<file path="src/rtl/muldiv_sequencer.sv">
// Iterative MIPS mult/multu/div/divu sequencer owning HI/LO and the pipeline stall hook.
// Optional macro MULDIV_EARLY_OUT_EN lets MUL finish as soon as the remaining multiplier is zero.
module muldiv_sequencer #(
  parameter int WIDTH = 32
) (
  input  logic             clk,
  input  logic             rst_n,
  input  logic             start,
  input  logic [1:0]       op,
  input  logic [WIDTH-1:0] operand_a,
  input  logic [WIDTH-1:0] operand_b,
  input  logic             hi_lo_read,
  input  logic             hi_lo_write,
  input  logic             hi_lo_sel,
  input  logic [WIDTH-1:0] hi_lo_write_data,
  output logic             busy,
  output logic             stall,
  output logic             done,
  output logic             div_by_zero,
  output logic [WIDTH-1:0] hi,
  output logic [WIDTH-1:0] lo
);

  typedef enum logic [1:0] {
    IDLE = 2'd0,
    MUL  = 2'd1,
    DIV  = 2'd2,
    SIGN = 2'd3
  } state_t;

  state_t state, state_next;

  logic [2*WIDTH-1:0] acc;
  logic [WIDTH-1:0]   mcand;
  logic [WIDTH-1:0]   mplier;
  logic [5:0]         count;
  logic               neg_lo;
  logic               neg_hi;
  logic               is_div;

  logic               is_signed;
  logic               a_neg;
  logic               b_neg;
  logic [WIDTH-1:0]   a_mag;
  logic [WIDTH-1:0]   b_mag;
  logic               div_zero;

  logic [WIDTH:0]     mul_sum;
  logic [WIDTH:0]     div_top;
  logic [WIDTH:0]     div_trial;
  logic [2*WIDTH-1:0] product;
  logic [2*WIDTH-1:0] product_fix;
  logic [WIDTH-1:0]   quot_fix;
  logic [WIDTH-1:0]   rem_fix;

  assign busy  = (state != IDLE);
  assign stall = busy & (start | hi_lo_read | hi_lo_write);

  // Operand decode: op[0]=1 is the unsigned flavour, op[1]=1 is divide.
  always_comb begin
    is_signed = ~op[0];
    a_neg     = is_signed & operand_a[WIDTH-1];
    b_neg     = is_signed & operand_b[WIDTH-1];
    a_mag     = a_neg ? -operand_a : operand_a;
    b_mag     = b_neg ? -operand_b : operand_b;
    div_zero  = op[1] & (operand_b == '0);
  end

  // One shift-add step and one restoring-divide step; the trial subtract
  // includes the bit shifted out of the remainder so 2*rem+1 never overflows.
  always_comb begin
    mul_sum   = {1'b0, acc[2*WIDTH-1:WIDTH]} + {1'b0, (mplier[0] ? mcand : '0)};
    div_top   = acc[2*WIDTH-1:WIDTH-1];
    div_trial = div_top - {1'b0, mcand};
  end

  // After an early exit the partial product still sits high in the
  // accumulator; shift it down by the iterations that were skipped.
  always_comb begin
`ifdef MULDIV_EARLY_OUT_EN
    product = acc >> (6'(WIDTH) - count);
`else
    product = acc;
`endif
    product_fix = neg_lo ? -product : product;
    quot_fix    = neg_lo ? -acc[WIDTH-1:0] : acc[WIDTH-1:0];
    rem_fix     = neg_hi ? -acc[2*WIDTH-1:WIDTH] : acc[2*WIDTH-1:WIDTH];
  end

  always_ff @(posedge clk) begin
    if (!rst_n) begin
      state <= IDLE;
    end else begin
      state <= state_next;
    end
  end

  always_comb begin
    state_next = state;
    case (state)
      IDLE: begin
        if (start && !div_zero) begin
          state_next = op[1] ? DIV : MUL;
        end
      end
      MUL: begin
        if (count == 6'(WIDTH - 1)) begin
          state_next = SIGN;
        end
`ifdef MULDIV_EARLY_OUT_EN
        else if ((mplier >> 1) == '0) begin
          state_next = SIGN;
        end
`endif
      end
      DIV: begin
        if (count == 6'(WIDTH - 1)) begin
          state_next = SIGN;
        end
      end
      SIGN: begin
        state_next = IDLE;
      end
      default: begin
        state_next = IDLE;
      end
    endcase
  end

  // Datapath and HI/LO ownership. An IDLE HI/LO write commits at once even
  // alongside a start; the muldiv result overwrites it later at SIGN.
  always_ff @(posedge clk) begin
    if (!rst_n) begin
      acc         <= '0;
      mcand       <= '0;
      mplier      <= '0;
      count       <= '0;
      neg_lo      <= 1'b0;
      neg_hi      <= 1'b0;
      is_div      <= 1'b0;
      hi          <= '0;
      lo          <= '0;
      done        <= 1'b0;
      div_by_zero <= 1'b0;
    end else begin
      done        <= 1'b0;
      div_by_zero <= 1'b0;
      case (state)
        IDLE: begin
          if (hi_lo_write) begin
            if (hi_lo_sel) begin
              hi <= hi_lo_write_data;
            end else begin
              lo <= hi_lo_write_data;
            end
          end
          if (start) begin
            if (div_zero) begin
              div_by_zero <= 1'b1;
            end else begin
              is_div <= op[1];
              count  <= '0;
              mplier <= b_mag;
              neg_lo <= a_neg ^ b_neg;
              neg_hi <= a_neg;
              if (op[1]) begin
                mcand <= b_mag;
                acc   <= {{WIDTH{1'b0}}, a_mag};
              end else begin
                mcand <= a_mag;
                acc   <= '0;
              end
            end
          end
        end
        MUL: begin
          acc    <= {mul_sum, acc[WIDTH-1:1]};
          mplier <= mplier >> 1;
          count  <= count + 6'd1;
        end
        DIV: begin
          acc   <= {(div_trial[WIDTH] ? div_top[WIDTH-1:0] : div_trial[WIDTH-1:0]),
                    acc[WIDTH-2:0], ~div_trial[WIDTH]};
          count <= count + 6'd1;
        end
        SIGN: begin
          if (is_div) begin
            lo <= quot_fix;
            hi <= rem_fix;
          end else begin
            hi <= product_fix[2*WIDTH-1:WIDTH];
            lo <= product_fix[WIDTH-1:0];
          end
          done <= 1'b1;
        end
        default: begin
        end
      endcase
    end
  end

endmodule

</file>
<file path="config.mk">
export PLATFORM = asap7
export DESIGN_NAME = muldiv_sequencer
export DESIGN_NICKNAME = d
export VERILOG_FILES = /design/src/rtl/muldiv_sequencer.sv
export SDC_FILE = /design/constraint.sdc
export NUM_CORES = 1
export LEC_CHECK = 0
export ABC_CLOCK_PERIOD_IN_PS = 1157
export BUFFER_PORTS_ARGS = -buffer_cell BUFx4_ASAP7_75t_R
export CAP_MARGIN = 20
export CORE_ASPECT_RATIO = 1.2
export CORE_UTILIZATION = 41
export CORNER = WC
export CTS_BUF_LIST = BUFx4_ASAP7_75t_R BUFx8_ASAP7_75t_R BUFx16f_ASAP7_75t_R
export CTS_CLUSTER_DIAMETER = 15
export DETAILED_ROUTE_END_ITERATION = 6
export PLACE_DENSITY = 0.7
export SLEW_MARGIN = 15
export SYNTH_ARGS = -nofsm -noshare
export SYNTH_HDL_FRONTEND = slang
export SYNTH_SLANG_ARGS = --single-unit
</file>
<file path="constraint.sdc">
# times in ps, capacitances in fF
create_clock -name clk -period 1157 [get_ports clk]
set_clock_uncertainty 20 [all_clocks]
set_input_delay 289.25 -clock clk [delete_from_list [all_inputs] [get_ports clk]]
set_output_delay 289.25 -clock clk [all_outputs]
set_load 2 [all_outputs]
</file>
# --- Yosys cells after proc, flatten, opt, wreduce, memory -nomap -nowiden ---
# Cells that the tools add are included.
word_totals:
  regBits: 205
  latch_bits: 0
  mem_bits_rw: 0
  rom_bits: 0
  input_bits: 104
  memories: 0
classes:
  addsub: 8
  n_mul: 0
  div: 0
  order_cmp: 0
  eq_ne: 11
  n_shift: 0
  mux: 32
  n_bitwise: 10
  n_reduce_logical: 18
ops:
  columns: ["cell", "count"]
  rows:
  - ["two-way mux 32 bit", 16]
  - ["two-way mux 64 bit", 3]
  - ["case mux 32 bit (2 select lines)", 3]
  - ["case mux 64 bit (3 select lines)", 1]
  - ["negation 32 bit", 4]
  - ["negation 64 bit", 1]
  - ["adder 32 x 32 -> 33 bit", 1]
  - ["subtractor 33 x 32 -> 33 bit", 1]
  - ["logical NOT 32 bit", 1]
  - ["AND reduction 3 bit", 7]
  - ["two-way mux 6 bit", 2]
  - ["inequality test 2 bit (second input constant)", 6]
  - ["case mux 6 bit (2 select lines)", 1]
  - ["nonzero test 2 bit", 4]
  - ["adder 6 x 1 -> 6 bit (second input constant)", 1]
  - ["equality test 6 x 5 -> 1 bit (second input constant)", 1]
  - ["two-way mux 2 bit", 3]
  - ["case mux 2 bit (3 select lines)", 1]
  - ["AND 1 bit", 4]
  - ["equality test 2 bit (second input constant)", 2]
  - ["NOT 1 bit", 3]
  - ["nonzero test 3 bit", 1]
  - ["equality test 2 x 1 -> 1 bit (second input constant)", 1]
  - ["logical NOT 2 bit", 1]
  - ["other kinds (8)", 10]

# --- Logic depth before layout (Yosys ltp) ---
# Gate-level depths: netlist of the first run.
logic_depth:
  word_depth: 7
  depth_mapped: 20

# --- Worst setup path before layout of the first run ---
# No wires, ideal clock.
synth_timing:
  path_type: "register to register"
  startpoint: "reg mplier[0]"
  endpoint: "reg acc[51]"
  arrival_ps: 1039.5
  required_ps: 1128.5
  setup_slack_ps: 89.1
  stages_incl_launch_ff: 21
  n_path_buf: 7
  cell_sequence: "DFFHQNx1 > BUFx2 > BUFx2 > BUFx2 > BUFx2 > BUFx2 > BUFx2 > OR3x1 > INVx1 > FAx1 > AO21x1 > AOI221x1 > OA211x2 > OA211x2 > OR4x1 > NAND2x1 > XNOR2x2 > AO21x1 > OR3x1 > OA211x2 > BUFx2"
synth_between:
  elab_chain_len: 3
synth_rtl:
  columns: ["item", "line", "text"]
  rows:
  - ["start: declaration", "35", "logic [WIDTH-1:0] mplier;"]
  - ["start signal: assignment", "163", "mplier <= b_mag;"]
  - ["start signal: assignment", "178", "mplier <= mplier >> 1;"]
  - ["two-way mux 32 bit", "72", "mul_sum = {1'b0, acc[2*WIDTH-1:WIDTH]} + {1'b0, (mplier[0] ? mcand : '0)};"]
  - ["adder 32 x 32 -> 33 bit", "72", null]
  - ["case mux 64 bit (3 select lines)", "148", "case (state)"]
  - ["end signal: assignment", "168", "acc <= {{WIDTH{1'b0}}, a_mag};"]
  - ["end signal: assignment", "177", "acc <= {mul_sum, acc[WIDTH-1:1]};"]
  - ["end signal: assignment", "182", "acc <= {(div_trial[WIDTH] ? div_top[WIDTH-1:0] : div_trial[WIDTH-1:0]),"]
  - ["end: declaration", "33", "logic [2*WIDTH-1:0] acc;"]
# Every way passes these cells.
# A chain may end at the register's enable or synchronous reset.

# --- Worst setup path after layout of the first run ---
layout_timing:
  startpoint: "in operand_b[0]"
  endpoint: "reg acc[57]"
layout_between:
  elab_chain_len: 4
layout_rtl:
  columns: ["item", "line", "text"]
  rows:
  - ["start: declaration", "11", "input logic [WIDTH-1:0] operand_b,"]
  - ["logical NOT 32 bit", "66", "div_zero = op[1] & (operand_b == '0);"]
  - ["AND 1 bit", "66", null]
  - ["inequality test 2 bit (no line)", null, null]
  - ["AND reduction 3 bit (no line)", null, null]
# Every way passes these cells.

==> results of run 1 <==
==> cell usage after synthesis (48+ instances only) <==
cell	count
OA211x2	116
AND4x1	50
BUFx2	260
AND3x1	98
AND2x2	174
OR2x2	48
AO22x1	59
DFFHQNx1	205
NAND2x1	138
OR3x1	104
XNOR2x2	196
INVx1	197
NOR2x1	79
OA21x2	145
AO21x1	191
==> worst max-delay path, delay by kind of cell <==
kind,cells,cell delay [ps]
buffers and inverters,2,102
and+or+nand+nor,6,499
AOI/OAI and AO/OA,3,150
==> power groups by stage <==
stage               Clock [mW]  Sequential (mW)  Combinational, mW
floorplan                    0            0.212              0.364
global placement             0            0.231              0.398
detailed placement           0            0.232              0.402
CTS                      0.139            0.227              0.403
global route             0.144            0.229              0.425
finish                   0.140            0.228              0.413
==> worst max-delay path by stage <==
| stage | cells after the start | slack [ps] | end |
|---|---|---|---|
| 2_1_floorplan | 20 | 89 | acc[51]$_SDFFE_PN0P_ |
| 3_3_place_gp | 11 | 69 | acc[33]$_SDFFE_PN0P_ |
| 3_5_place_dp | 11 | 61 | acc[1]$_SDFFE_PN0P_ |
| 4_1_cts | 11 | 186 | acc[1]$_SDFFE_PN0P_ |
| 5_1_grt | 11 | 156 | acc[57]$_SDFFE_PN0P_ |
| 6_report | 11 | 168 | acc[57]$_SDFFE_PN0P_ |
==> final cells by class <==
cell class / count / area [sq um] / area share
Clock inverter: 3 / 0.262 / 0.000850
Sequential cell: 205 / 59.8 / 0.194
Timing Repair Buffer: 220 / 21.8 / 0.0707
Clock buffer: 21 / 5.35 / 0.0173
Inverter: 197 / 8.66 / 0.0281
Multi-Input combinational cell: 1825 / 206 / 0.669
Tap cell: 216 / 6.30 / 0.0204
==> metrics by stage <==
stage          worst slack, ps  utilization  area (sq um)  std cells
2_1_floorplan             89.1            -           295       2496
3_3_place_gp              69.2        0.425           303       2661
3_5_place_dp              61.1        0.425           303       2661
4_1_cts                    186        0.433           308       2685
5_1_grt                    156        0.434           309       2687
6_report                   168        0.434           309       2687
==> per-layer routing <==
metal / vias to the layer above / GRT usage / part of all wire
M1: 8770 / - / -
M5: 0 / 0.0218 / 0.029
M6: 0 / 0 / 0
M7: - / 0 / 0
M4: 234 / 0.0300 / 0.13
M3: 2084 / 0.246 / 0.50
M2: 13400 / 0.274 / 0.34
==> registers in the layout, indices dropped and copies added, names as in the netlist <==
| name | count |
|---|---|
| neg_lo | 1 |
| mcand | 32 |
| mplier | 32 |
| state | 2 |
| neg_hi | 1 |
| is_div | 1 |
| lo | 32 |
| acc | 64 |
| count | 6 |
| div_by_zero | 1 |
| hi | 32 |
| done | 1 |
==> cells by family (layout without fill, tap and decap cells) <==
| kind of cell | after synthesis | count (layout) | synth area share |
|---|---|---|---|
| buffers and inverters | 466 | 441 | 0.0965 |
| XOR/XNOR | 240 | 240 | 0.131 |
| flip-flops | 205 | 205 | 0.203 |
| AO/OA/AOI/OAI | 787 | 787 | 0.318 |
| AND/OR/NAND/NOR | 763 | 763 | 0.236 |
| adder cells (fa/ha/maj) | 35 | 35 | 0.0161 |
==> cell usage in the layout, fill, tap and decap left out, types with 10 or more instances in the layout <==
master	netlist	final
DFFHQNx1	205	203
XNOR2x2	196	196
INVx1	197	195
AO21x1	191	191
AND2x2	174	174
BUFx4	0	174
OA21x2	145	145
NAND2x1	138	138
OA211x2	116	116
OR3x1	104	104
AND3x1	98	98
NOR2x1	79	79
AO22x1	59	59
AND4x1	50	50
OR2x2	48	48
AOI21x1	44	44
XOR2x2	44	44
AOI211x1	44	44
AO32x1	40	40
OAI21x1	39	39
BUFx2	260	34
MAJx2	33	33
AO221x1	30	30
OR4x1	28	28
AND5x1	23	23
OA222x2	20	20
AO222x2	13	13
BUFx16f	0	13
OR5x1	10	10
AOI221x1	10	10
==> impl_metrics.toml, run 1 <==
[global_routing]
grt_pass1_vias = 21100
grt_pass1_wl_mm = 12.5
grt-ovfl-total = 0
grt_max_degree = 83
grt_usage = 0.118

[floorplan]
die_y_microns = 31.4
coreArea_sq_um = 712
die_area_sq_um = 830
die_x_microns = 26.5
std_cell_rows = 108
initial_core_util = 0.414
io_pins = 172

[clock_tree]
holdBufCountCts = 0
clockBufferDepth = 3
cts.repair_timing.setup_buffer_count = 0
h-tree-depth = 1
clockRootBuffer = "BUFx8"
insertion_delay_ps = 121
cts_buffers = 14
clock-sinks = 205
cts_resized = 0
tritoncts = "built"
clkTransAtPathRegs_ps = 24

[critical_path]
crit_top_cell = "OR4x1"
rr_startpoint = "mplier[0]$_SDFFE_PN0P_"
worstSetupPathType = "input port to register"
cp_slowest_stage_delay_ps = 95
critPathCaptureType = "register"
cp_slowest_cell = "OR5x1"
setup.worst_path.start = "operand_b[0]"
required_ps = 1222
cp_max_fo = 20
cp-start-kind = "input port"
r2r_end = "acc[49]$_SDFFE_PN0P_"
path_cells = "BUFx4 -> OR4x1 -> OR4x1 -> OR5x1 -> OR5x1 -> OR4x1 -> AO21x1 -> AND2x2 -> BUFx6f -> OA31x2 -> AOI221x1"
ff2ff_path_depth = 13
reg2reg_slack_ps = 291
crit_arrival_ps = 1054

[drt]
drt-total-wl_mm = 8.60
dr_wl_m4_mm = 1.13
dr.first_iter.drc_count = 721
vias = 24400
drc = 0
first_pass_iters = 4
routedWlPerCell_microns = 3.20
m2_length_mm = 2.96
postRouteAntennaNets = 0
via_per_inst = 9.10
routed-wl-m3_mm = 4.26

[yosys]
async_flop_share = 0
yosysTopAreaCellShare = 0.203
ys_ff_latch = 205
syn-cell-area_sq_um = 295
syn_inst = 2496
ys_seq_area_frac = 0.203
synthDistinctLibCells = 44
avgSynthCellArea_sq_um = 0.118
yosys_warnings = 1
synth_area_leaders = "DFFHQNx1, XNOR2x2, BUFx2"
synth_top_area_cell = "DFFHQNx1"
synth_ff_type = "DFFHQNx1"
synth_nets = 2602

[job]
maxCapViolCount = 0

[worst_hold_path]
min_from = "mplier[17]$_SDFFE_PN0P_"
hp-class = "register to register"
hold_path_end = "mplier[17]$_SDFFE_PN0P_"
worst_hold_path.num_cells = 1

[sta]
finalSetupTns_ps = 0
rsz0062_at_grt = "false"
slew_violations = 0
period_minus_slack_ps = 989
hold_viol = 0
min_period_over_period = 0.855
hold_slack_ps = 65.5
worstMarginPinSlew_ps = 269
relSlewSlack = 0.161
setup_viol = 0
maxClockFrequency_ghz = 1.01

[power]
switching_power_uw = 294
p_per_area_nw_per_um2 = 2530
finalPower_uw = 781
pwr-share-seq = 0.291
power.clock.fraction = 0.179
peakVddDrop_v = 0.00105
intPower_uw = 483
comb_power_share = 0.529
sw_frac_of_total = 0.376
leakagePower_nw = 3880

[cells_and_area]
drive_gt1_frac = 0.431
fillCellCount = 3398
antennaDiodeCount = 0
nets = 2569
syn2layout_area_growth_pct = 4.75

[placement]
portBuffers = 171
post-dp-hpwl_mm = 6.64
gp_congestion = 0.639

[run_status]
status = "finished, final reports clean"
(Power assumes the default switching activity.)
==> run 2, diff against run 1 <==
--- a/config.mk
+++ b/config.mk
@@ -9,12 +9,12 @@
 export BUFFER_PORTS_ARGS = -buffer_cell BUFx4_ASAP7_75t_R
 export CAP_MARGIN = 20
 export CORE_ASPECT_RATIO = 1.2
-export CORE_UTILIZATION = 41
+export CORE_UTILIZATION = 40
 export CORNER = WC
 export CTS_BUF_LIST = BUFx4_ASAP7_75t_R BUFx8_ASAP7_75t_R BUFx16f_ASAP7_75t_R
 export CTS_CLUSTER_DIAMETER = 15
 export DETAILED_ROUTE_END_ITERATION = 6
-export PLACE_DENSITY = 0.7
+export PLACE_DENSITY = 0.69
 export SLEW_MARGIN = 15
 export SYNTH_ARGS = -nofsm -noshare
 export SYNTH_HDL_FRONTEND = slang
==> impl_metrics.toml, run 2 (same netlist as run 1, synthesis figures left out) <==
[floorplan]
std_cell_rows = 109
die_area_sq_um = 850
io_pins = 172
die_y_microns = 31.7
die_x_microns = 26.8
initial_core_util = 0.405
coreArea_sq_um = 728

[critical_path]
ff2ff_path_depth = 12
cp_max_fo = 28
cp-start-kind = "input port"
worstSetupPathType = "input port to register"
crit_arrival_ps = 1085
required_ps = 1241
critPathCaptureType = "register"

[worst_hold_path]
worst_hold_path.num_cells = 1
hp-class = "register to register"

[cells_and_area]
layout_common_cells = "DFFHQNx1, XNOR2x2, INVx1"
final_common_cell = "DFFHQNx1"
largest_register_ffs = 64
syn2layout_area_growth_pct = 4.86
final_util = 0.424
nets = 2569
fillCellCount = 3466
final_area_sq_um = 309
antennaDiodeCount = 0
regMostFlops = "acc"
drive_gt1_frac = 0.431

[global_routing]
grt-ovfl-total = 0
grt_max_degree = 100
grt_pass1_vias = 21400
grt_pass1_wl_mm = 12.6
grt_usage = 0.117

[power]
switching_power_uw = 295
leakagePower_nw = 3870
pwr-share-seq = 0.293
intPower_uw = 482
p_per_area_nw_per_um2 = 2530
peakVddDrop_v = 0.00143
comb_power_share = 0.530
sw_frac_of_total = 0.378
power.clock.fraction = 0.177

[sta]
period_minus_slack_ps = 1001
finalSetupTns_ps = 0
relSlewSlack = 0.134
hold_viol = 0
maxClockFrequency_ghz = 0.999
slew_violations = 0
min_period_over_period = 0.866
rsz0062_at_grt = "false"
worstMarginPinSlew_ps = 277
setup_viol = 0

[drt]
drc = 0
vias = 24700
dr.first_iter.drc_count = 769
first_pass_iters = 6
via_per_inst = 9.17
postRouteAntennaNets = 0
routedWlPerCell_microns = 3.22
drt-total-wl_mm = 8.65

[clock_tree]
holdBufCountCts = 0
clockBufferDepth = 3
clock-sinks = 205
cts_buffers = 14
tritoncts = "built"
clockRootBuffer = "BUFx8"
clkTransAtPathRegs_ps = 26
cts.repair_timing.setup_buffer_count = 0
h-tree-depth = 1
insertion_delay_ps = 121
cts_resized = 0

[placement]
placed_area_sq_um = 303
portBuffers = 171
gp_congestion = 0.645
post-dp-hpwl_mm = 6.70

[job]
maxCapViolCount = 0

[run_status]
status = "finished, final reports clean"
==> run 2: cell types whose count changed in the layout (fill, tap and decap cells not counted), sizes merged <==
cell,delta
BUF,+1
INV,-3
CKINVDC,+2
==> run 2: routing by layer <==
| metal | track usage | vias to the layer above | wire (microns) |
|---|---|---|---|
| M1 | - | 8769 | - |
| M2 | 0.273 | 13700 | 3040 |
| M3 | 0.246 | 2008 | 4300 |
| M4 | 0.0283 | 194 | 1090 |
| M5 | 0.0192 | 8 | 223 |
| M6 | 0 | 0 | 4 |
| M7 | 0 | - | 0 |
==> run 2: layout make-up <==
cell class	count	area, sq um	area share
clock inverter	2	0.642	0.00208
inverter	197	8.66	0.0280
multi-input combinational	1825	206	0.668
sequential	205	59.8	0.194
timing repair buffer	220	21.8	0.0706
clock buffer	22	5.23	0.0169
tap	218	6.36	0.0206
==> run 2: worst paths after layout <==
kind                                             start                      to  slack, ps
worst max-delay path                      operand_b[0]  mplier[4]$_SDFFE_PN0P_        156
worst min-delay path            mplier[1]$_SDFFE_PN0P_  mplier[1]$_SDFFE_PN0P_         66
worst max register to register    acc[40]$_SDFFE_PN0P_    acc[34]$_SDFFE_PN0P_        268
worst min register to register  mplier[1]$_SDFFE_PN0P_  mplier[1]$_SDFFE_PN0P_         66
==> run 2: worst max-delay path, stage by stage <==
cell	delay [ps]
BUFx4	40
OR4x1	71
OR4x1	78
OR5x1	98
OR5x1	94
OR4x1	73
AO21x1	61
BUFx2	66
NAND2x1	33
BUFx3	90
NAND2x1	24
OA211x2	58
==> run 2: through the flow <==
step / worst slack (ps) / hold slack [ps] / total power, mW / std cells
after CTS: 166 / 65.5 / 0.768 / 2687
after detailed placement: 46.0 / 63.9 / 0.635 / 2663
after floorplan: 89.1 / 61.0 / 0.576 / 2496
final: 156 / 65.8 / 0.781 / 2689
after global placement: 55.8 / 63.9 / 0.629 / 2661
after global routing: 135 / 69.9 / 0.797 / 2689
==> run 2: power groups by stage <==
stage	Sequential (mW)	Combinational, mW	Clock, mW
final	0.229	0.414	0.139
after global routing	0.230	0.426	0.142
after CTS	0.228	0.403	0.137
after detailed placement	0.233	0.402	0
after global placement	0.233	0.397	0
after floorplan	0.212	0.364	0
==> run 3, diff against run 2 <==
==> constraint.sdc (replaced) <==
# times in ps, capacitances in fF
create_clock -name clk -period 1157 [get_ports clk]
set_clock_uncertainty 20 [all_clocks]
set_input_delay 115.7 -clock clk [delete_from_list [all_inputs] [get_ports clk]]
set_output_delay 115.7 -clock clk [all_outputs]
set_load 2 [all_outputs]
==> impl_metrics.toml, run 3 (same netlist as run 1, synthesis figures left out) <==
[run_status]
status = "finished, final reports clean"

[sta]
setup_viol = 0
period_minus_slack_ps = 920
finalSetupTns_ps = 0
relSlewSlack = 0.155
maxClockFrequency_ghz = 1.09
hold_viol = 0
min_period_over_period = 0.796
rsz0062_at_grt = "false"
worstMarginPinSlew_ps = 270
slew_violations = 0

[critical_path]
setup.worst_path.start = "operand_b[0]"
cp_slowest_cell = "AND2x2"
path_cells = "BUFx4 -> OR4x1 -> OR4x1 -> OR5x1 -> OR5x1 -> OR4x1 -> AO21x1 -> AND2x2 -> BUFx5 -> NAND2x1 -> OA211x2"
cp_max_fo = 37
worstSetupPathType = "input port to register"
crit_arrival_ps = 996
crit_top_cell = "OR4x1"
ff2ff_path_depth = 11
critPathCaptureType = "register"
required_ps = 1232
reg2reg_slack_ps = 265
rr_startpoint = "acc[40]$_SDFFE_PN0P_"
cp_slowest_stage_delay_ps = 112
cp-start-kind = "input port"
r2r_end = "acc[63]$_SDFFE_PN0P_"

[cells_and_area]
nets = 2567
regMostFlops = "acc"
syn2layout_area_growth_pct = 4.72
fillCellCount = 3465
antennaDiodeCount = 0
layout_common_cells = "DFFHQNx1, XNOR2x2, INVx1"
final_common_cell = "DFFHQNx1"
ff_latch_area_sq_um = 59.8
drive_gt1_frac = 0.430
multi_input_area_sq_um = 206
final_area_sq_um = 309
largest_register_ffs = 64

[global_routing]
grt_pass1_vias = 21200
grt_usage = 0.118
grt_max_degree = 72
grt-ovfl-total = 0
grt_pass1_wl_mm = 12.5

[power]
comb_power_share = 0.530
p_per_area_nw_per_um2 = 2530
sw_frac_of_total = 0.381
power.clock.fraction = 0.180
switching_power_uw = 298
intPower_uw = 479
leakagePower_nw = 3870
pwr-share-seq = 0.291
finalPower_uw = 780
peakVddDrop_v = 0.00109

[worst_hold_path]
hold_path_end = "hi[3]$_SDFFE_PN0P_"
hp-class = "input port to register"
min_from = "hi_lo_write_data[3]"
worst_hold_path.num_cells = 3

[clock_tree]
cts_resized = 0
clock-sinks = 205
clockRootBuffer = "BUFx8"
clkTransAtPathRegs_ps = 26
cts_buffers = 15
h-tree-depth = 1
holdBufCountCts = 0
tritoncts = "built"
insertion_delay_ps = 121
cts.repair_timing.setup_buffer_count = 0
clockBufferDepth = 3

[floorplan]
coreArea_sq_um = 728
io_pins = 172
die_x_microns = 26.8
die_y_microns = 31.7
die_area_sq_um = 850
std_cell_rows = 109
initial_core_util = 0.405

[drt]
routedWlPerCell_microns = 3.23
routed-wl-m3_mm = 4.23
via_per_inst = 9.05
vias = 24300
first_pass_iters = 5
postRouteAntennaNets = 0
drc = 0
dr.first_iter.drc_count = 732
m2_length_mm = 3.02
drt-total-wl_mm = 8.68
dr_wl_m4_mm = 1.11

[placement]
gp_congestion = 0.621
portBuffers = 171
placed_area_sq_um = 302
post-dp-hpwl_mm = 6.64

[job]
maxCapViolCount = 0
==> run 3: cell count changes in the layout (fill, tap and decap cells not counted), moves of 2 or more <==
cell,previous run,this run
BUFx4,176,172
BUFx3,6,2
BUFx5,3,5
INVx2,1,3
==> run 3: power by group through the flow <==
stage | clock network (mW) | logic (mW) | registers (mW)
floorplan | 0 | 0.364 | 0.212
global placement | 0 | 0.403 | 0.230
detailed placement | 0 | 0.407 | 0.231
CTS | 0.140 | 0.408 | 0.226
global route | 0.145 | 0.425 | 0.228
finish | 0.140 | 0.413 | 0.227
==> run 3: critical path, delay by kind of cell <==
family	cells	cell delay, ps
AOI/OAI and AO/OA	2	114
buffers and inverters	2	146
and+or+nand+nor	7	594
==> run 3: final cells by class <==
class,instances,area share
Clock inverter,5,0.00269
Sequential cell,205,0.194
Clock buffer,19,0.0167
Multi-Input combinational cell,1825,0.669
Inverter,197,0.0281
Timing Repair Buffer,217,0.0691
Tap cell,218,0.0206
==> run 3: worst max-delay path by stage <==
stage | to
after global routing | acc[12]$_SDFFE_PN0P_
final | acc[12]$_SDFFE_PN0P_
after floorplan | acc[51]$_SDFFE_PN0P_
after global placement | acc[16]$_SDFFE_PN0P_
after CTS | acc[12]$_SDFFE_PN0P_
after detailed placement | acc[12]$_SDFFE_PN0P_
==> run 3: through the flow <==
| stage | hold WS [ps] | cells | worst slack, ps | util |
|---|---|---|---|---|
| 2_1_floorplan | 61.0 | 2496 | 89.1 | - |
| 3_3_place_gp | 64.1 | 2660 | 155 | 0.415 |
| 3_5_place_dp | 63.7 | 2660 | 134 | 0.415 |
| 4_1_cts | 48.1 | 2684 | 260 | 0.424 |
| 5_1_grt | 46.1 | 2686 | 228 | 0.424 |
| 6_report | 50.0 | 2686 | 237 | 0.424 |
==> run 3: routing by layer <==
metal | share of wire | vias up | GRT usage
M7 | 0 | - | 0
M6 | 0 | 0 | 0
M5 | 0.037 | 0 | 0.0285
M4 | 0.13 | 226 | 0.0277
M3 | 0.49 | 1991 | 0.242
M2 | 0.35 | 13300 | 0.275
M1 | - | 8764 | -
